## src/rtl/alu_ctrl_pkg.sv

```systemverilog
// Shared encodings for the decode/execute/memory slice: opcodes, ALU codes, ALUOp, ImmSrc, ResultSrc.
// func_alu_code() maps func3/func7 to an ALU code; the slt entry depends on `ALU_SLT_EN.
package alu_ctrl_pkg;

  localparam logic [6:0] OP_LW  = 7'b0000011;
  localparam logic [6:0] OP_SW  = 7'b0100011;
  localparam logic [6:0] OP_R   = 7'b0110011;
  localparam logic [6:0] OP_I   = 7'b0010011;
  localparam logic [6:0] OP_BEQ = 7'b1100011;

  localparam logic [2:0] ALU_ADD = 3'b000;
  localparam logic [2:0] ALU_SUB = 3'b001;
  localparam logic [2:0] ALU_AND = 3'b010;
  localparam logic [2:0] ALU_OR  = 3'b011;
  localparam logic [2:0] ALU_XOR = 3'b100;
  localparam logic [2:0] ALU_SLT = 3'b101;

  localparam logic [1:0] IMM_I = 2'b00;
  localparam logic [1:0] IMM_S = 2'b01;
  localparam logic [1:0] IMM_B = 2'b10;

  localparam logic [1:0] RES_ALU = 2'b00;
  localparam logic [1:0] RES_MEM = 2'b01;
  localparam logic [1:0] RES_PC4 = 2'b10;

  typedef enum logic [1:0] {
    ALUOP_ADD  = 2'b00,
    ALUOP_SUB  = 2'b01,
    ALUOP_FUNC = 2'b10
  } aluop_e;

  // Only R-type (op_code[5]=1) with func7[5] selects sub; addi never subtracts.
  function automatic logic [2:0] func_alu_code(input logic [2:0] f3, input logic sub_sel);
    logic [2:0] code;
    case (f3)
      3'b000:  code = sub_sel ? ALU_SUB : ALU_ADD;
      3'b100:  code = ALU_XOR;
      3'b110:  code = ALU_OR;
      3'b111:  code = ALU_AND;
`ifdef ALU_SLT_EN
      3'b010:  code = ALU_SLT;
`endif
      default: code = ALU_ADD;
    endcase
    return code;
  endfunction

endpackage

```

## src/rtl/alu_ctrl_dmem_data_mem.sv

```systemverilog
// 256x8 data memory: combinational read, rising-edge write, asynchronous active-low clear.
// A write is visible on rd right after its edge; reset overrides any write in progress.
module alu_ctrl_dmem_data_mem #(
  parameter int DEPTH = 256
) (
  input  logic       clk,
  input  logic       rst,
  input  logic       write_enable,
  input  logic [7:0] address,
  input  logic [7:0] write_data,
  output logic [7:0] rd
);

  logic [7:0] r_mem [DEPTH];

  always_ff @(posedge clk or negedge rst) begin
    if (!rst) begin
      for (int i = 0; i < DEPTH; i++) begin
        r_mem[i] <= 8'h00;
      end
    end else if (write_enable) begin
      r_mem[address] <= write_data;
    end
  end

  assign rd = r_mem[address];

endmodule

```

## src/rtl/alu_ctrl_dmem.sv

```systemverilog
// Decode-stage control decoder, Execute-stage 8-bit ALU and Memory-stage 256x8 data memory.
// Decoder/ALU are zero-latency combinational; `ALU_SLT_EN enables signed slt (func3=010, code 101).
module alu_ctrl_dmem
  import alu_ctrl_pkg::*;
#(
  parameter int DEPTH = 256
) (
  input  logic       clk,
  input  logic       rst,
  input  logic [6:0] op_code,
  input  logic [2:0] func3,
  input  logic [6:0] func7,
  output logic       RegWriteD,
  output logic       MemWriteD,
  output logic       BranchD,
  output logic       ALUSrcD,
  output logic [1:0] ImmSrcD,
  output logic [1:0] ResultSrcD,
  output logic [2:0] ALUControlD,
  input  logic [7:0] src_a,
  input  logic [7:0] src_b,
  input  logic [2:0] ctrl,
  output logic [7:0] result,
  output logic       z,
  input  logic       write_enable,
  input  logic [7:0] address,
  input  logic [7:0] write_data,
  output logic [7:0] rd
);

  aluop_e w_alu_op;
  logic   w_unused;

  assign w_unused = ^{func7[6], func7[4:0]};

  always_comb begin
    RegWriteD  = 1'b0;
    MemWriteD  = 1'b0;
    BranchD    = 1'b0;
    ALUSrcD    = 1'b0;
    ImmSrcD    = IMM_I;
    ResultSrcD = RES_ALU;
    w_alu_op   = ALUOP_ADD;
    case (op_code)
      OP_LW: begin
        RegWriteD  = 1'b1;
        ALUSrcD    = 1'b1;
        ImmSrcD    = IMM_I;
        ResultSrcD = RES_MEM;
      end
      OP_SW: begin
        MemWriteD = 1'b1;
        ALUSrcD   = 1'b1;
        ImmSrcD   = IMM_S;
      end
      OP_R: begin
        RegWriteD = 1'b1;
        w_alu_op  = ALUOP_FUNC;
      end
      OP_I: begin
        RegWriteD = 1'b1;
        ALUSrcD   = 1'b1;
        w_alu_op  = ALUOP_FUNC;
      end
      OP_BEQ: begin
        BranchD  = 1'b1;
        ImmSrcD  = IMM_B;
        w_alu_op = ALUOP_SUB;
      end
      default: ;
    endcase
  end

  always_comb begin
    ALUControlD = ALU_ADD;
    case (w_alu_op)
      ALUOP_SUB:  ALUControlD = ALU_SUB;
      ALUOP_FUNC: ALUControlD = func_alu_code(func3, op_code[5] & func7[5]);
      default:    ALUControlD = ALU_ADD;
    endcase
  end

  always_comb begin
    result = 8'h00;
    case (ctrl)
      ALU_ADD: result = src_a + src_b;
      ALU_SUB: result = src_a - src_b;
      ALU_AND: result = src_a & src_b;
      ALU_OR:  result = src_a | src_b;
      ALU_XOR: result = src_a ^ src_b;
`ifdef ALU_SLT_EN
      ALU_SLT: result = {7'b0, $signed(src_a) < $signed(src_b)};
`endif
      default: result = 8'h00;
    endcase
  end

  assign z = (result == 8'h00);

  alu_ctrl_dmem_data_mem #(
    .DEPTH(DEPTH)
  ) u_data_mem (
    .clk          (clk),
    .rst          (rst),
    .write_enable (write_enable),
    .address      (address),
    .write_data   (write_data),
    .rd           (rd)
  );

endmodule

```

## config.mk

```make
export PLATFORM = ihp-sg13g2
export DESIGN_NAME = alu_ctrl_dmem
export DESIGN_NICKNAME = d
export VERILOG_FILES = /design/src/rtl/alu_ctrl_pkg.sv /design/src/rtl/alu_ctrl_dmem_data_mem.sv /design/src/rtl/alu_ctrl_dmem.sv
export SDC_FILE = /design/constraint.sdc
export NUM_CORES = 2
export LEC_CHECK = 0
export BUFFER_PORTS_ARGS = -buffer_cell sg13g2_buf_2
export CELL_PAD_IN_SITES_DETAIL_PLACEMENT = 1
export CELL_PAD_IN_SITES_GLOBAL_PLACEMENT = 1
export CORE_UTILIZATION = 40
export DETAILED_ROUTE_END_ITERATION = 6
export GPL_ROUTABILITY_DRIVEN = 0
export PLACE_DENSITY = 0.61
export SLEW_MARGIN = 30
export SYNTH_ARGS = -nofsm -noshare
export SYNTH_HDL_FRONTEND = slang
export SYNTH_SLANG_ARGS = --single-unit
```

## constraint.sdc

```tcl
create_clock -name clk -period 6.1 [get_ports clk]
set_input_delay 1.525 -clock clk [delete_from_list [all_inputs] [get_ports clk]]
set_output_delay 1.525 -clock clk [all_outputs]
set_load 0.01 [all_outputs]
```

==> flow_summary.ini <==
[die]
fp.dieH_um = 693
core.rowCount = 173
initial_core_util_pct = 40.3
die_area_sq_mm = 0.480
core_area_sq_mm = 0.430
tapCellCount = 0
pin_count = 83
die_w_um = 693

[setup_path]
cp.arrival_ns = 4.20
worstSetupEndpointType = output pin
path_max_fanout = 8
path_class = in -> out
critPathLaunchType = primary input
cp.required_ns = 4.58

[run_status]
violations = max-fanout violations
run_status = complete, but fails checks

[grt]
grtUsagemetal4_pct = 0.116
gr-max-usage-layer = Metal2
grt_max_degree = 17
grtUsageTotal_pct = 9.89
grtUsagemetal2_pct = 22.9
grt_pass1_wl_um = 541000
grt-ovfl-total = 0
metal3_usage_pct = 17.0
grt_pass1_vias = 61300
antenna_found_initial = 5

[placed_design]
dp_cells = 6412
hpwl_um = 277000
placed_area_sq_mm = 0.176
port_buffers = 75
post-place-ws_ns = 0.345

[pwr]
p_sw_mw = 5.28
p_seq_share_pct = 57.7
swShare_pct = 15.8
peakVddDrop_uv = 4420
power_leakage_nw = 15900
pwr-share-comb_pct = 5.5
power_frac_clock_pct = 36.7
cellPowerDensity_mw_per_mm2 = 175
p_int_mw = 28.1

[sta]
fin_setup_tns_ns = 0
finalCritPeriodShare_pct = 93.8
finalMaxSlewViolations = 0
fmax_ghz = 0.175
skew_ns = 0
worst_slew_pin_slew_ns = 1.27
period_minus_slack_ns = 5.72
rsz0062_at_grt = false
setup-violations-final = 0
hold_ws_ns = 0.314
drv_fanout = 1
hold_viol_final = 0
layout_setup_ws_ns = 0.377
relSlewSlack_pct = 49.2

[logic_synthesis]
yosysUniqueCellTypes = 35
synthFlopType = dfrbpq_1
ys_seq_area_share_pct = 58.0
synthCells = 6083
ys_seq_elements = 2048
synth_warnings = 1
syn-num-nets = 6138
avgSynthCellArea_sq_um = 28.4
synthesis.area_sq_mm = 0.173

[route]
first_iter_violations = 2438
routed_via_density = 7.96
ant_nets = 0
wl_um = 377000
vias = 53700
dr.pass1.iters = 5
routedWlPerCell_um = 55.9
drcViolationCount = 0

[flow_run]
maxCapViolations = 0

[min_path]
hold_class = reg -> reg

[cts]
postCtsSetupRepairBufs = 0
cts_tree = built
cts_buffers = 337
htreeDepth = 6
clk_latency_ns = 0.46
cts_resized = 0
clkTransAtPathRegs_ns = 0.02
cts_root_buf = buf_16
cts_hold_buf = 0
cts.sink_count = 2048
clk_path_buf_depth = 4

[cells_and_area]
mostFrequentLayoutCells = mux2_1 (2050), dfrbpq_1 (2048), buf_1 (881), mux4_1 (640), buf_16 (338)
multi_input_area_sq_mm = 0.0664
fill_cells = 24600
final_cells = 6750
largest_reg_flops = 2048
fin_nets = 6806
reg_top3 = u_data_mem.r_mem: 2048 flops
drive_gt1_share_pct = 8.36
top_register = u_data_mem.r_mem
fin_area_sq_mm = 0.191
seq_area_sq_mm = 0.100
area_delta_synth_final_pct = 10.4
final_common_cell = mux2_1
==> power groups by stage <==
stage	Combinational [mW]	Sequential (mW)	Clock, mW
3_5_place_dp	1.86	19.4	0
6_report	1.85	19.3	12.3
3_3_place_gp	1.83	19.4	0
4_1_cts	1.87	19.3	12.3
5_1_grt	1.98	19.3	12.8
2_1_floorplan	1.21	19.3	0
==> layer usage <==
| layer | up-vias | wire [um] | part of all wire (%) |
|---|---|---|---|
| Metal1 | 26100 | - | - |
| Metal3 | 411 | 179000 | 48 |
| Metal2 | 27200 | 194000 | 51 |
| Metal5 | - | 27 | 0.0072 |
| Metal4 | 4 | 4080 | 1.1 |
==> Yosys cell counts, drive strengths merged (4+ instances only) <==
master,n,area [sq um]
or2,12,109
a221oi,4,58.1
mux4,640,24400
and2,22,200
nor2b,17,154
a21oi,10,96.2
xor2,9,131
mux2,2050,37200
nand3,8,72.6
dfrbpq,2048,100000
o21ai,26,236
inv,13,70.8
buf,774,6130
nand2b,13,118
xnor2,13,189
nand4,17,185
nor2,217,1580
nor3,8,79.8
nand2,97,704
a22oi,73,792
==> area by class of cell <==
type | instances | share of cell area, %
tie cells | 1 | 0.00380
diodes | 1 | 0.00285
multi-input cells | 3247 | 34.8
repair buffers | 1103 | 4.60
flip-flops and latches | 2048 | 52.6
clock buffers | 337 | 8.01
inverters | 13 | 0.0371
==> path summary, 6_finish.rpt <==
| check | start | end | slack, ns | cells past startpoint |
|---|---|---|---|---|
| worst min register to register | u_data_mem.r_mem[1622] | u_data_mem.r_mem[1622] | 0.31 | 1 |
| max in group asynchronous | rst | u_data_mem.r_mem[1106] | 3.08 | 7 |
| worst min-delay path | u_data_mem.r_mem[1622] | u_data_mem.r_mem[1622] | 0.31 | 1 |
| worst max register to register | u_data_mem.r_mem[787] | u_data_mem.r_mem[787] | 5.66 | 1 |
| worst max-delay path | address[1] | rd[3] | 0.38 | 12 |
| min in group asynchronous | rst | u_data_mem.r_mem[919] | 1.65 | 2 |
==> cells by family (layout without fill, tap and decap cells) <==
group,after synthesis,in the layout,share of synthesized area [%]
xor gates and xnor gates,22,22,0.185
buffers and inverters,787,1453,3.58
and+or+nand+nor,421,421,1.93
DFF,2048,2048,58.0
AOI/OAI and AO/OA,114,114,0.691
other,1,2,0.00420
muxes,2690,2690,35.6
==> critical path: stages <==
cell and delay, ns:
buf_2 0.30, buf_2 0.26, buf_2 0.22, buf_2 0.20
mux4_1 0.17, mux4_1 0.27, a22oi_1 0.32, nand4_1 0.25
nor2b_1 0.20, nand4_1 0.17, buf_1 0.18, buf_2 0.12
==> through the flow <==
step | utilization (%) | power [mW]
final | 44.4 | 33.4
after detailed placement | 40.9 | 21.3
after global routing | 44.4 | 34.0
after global placement | 40.9 | 21.2
after floorplan | - | 20.5
after CTS | 44.4 | 33.4
No activity file was read; power rests on OpenSTA's default activity.
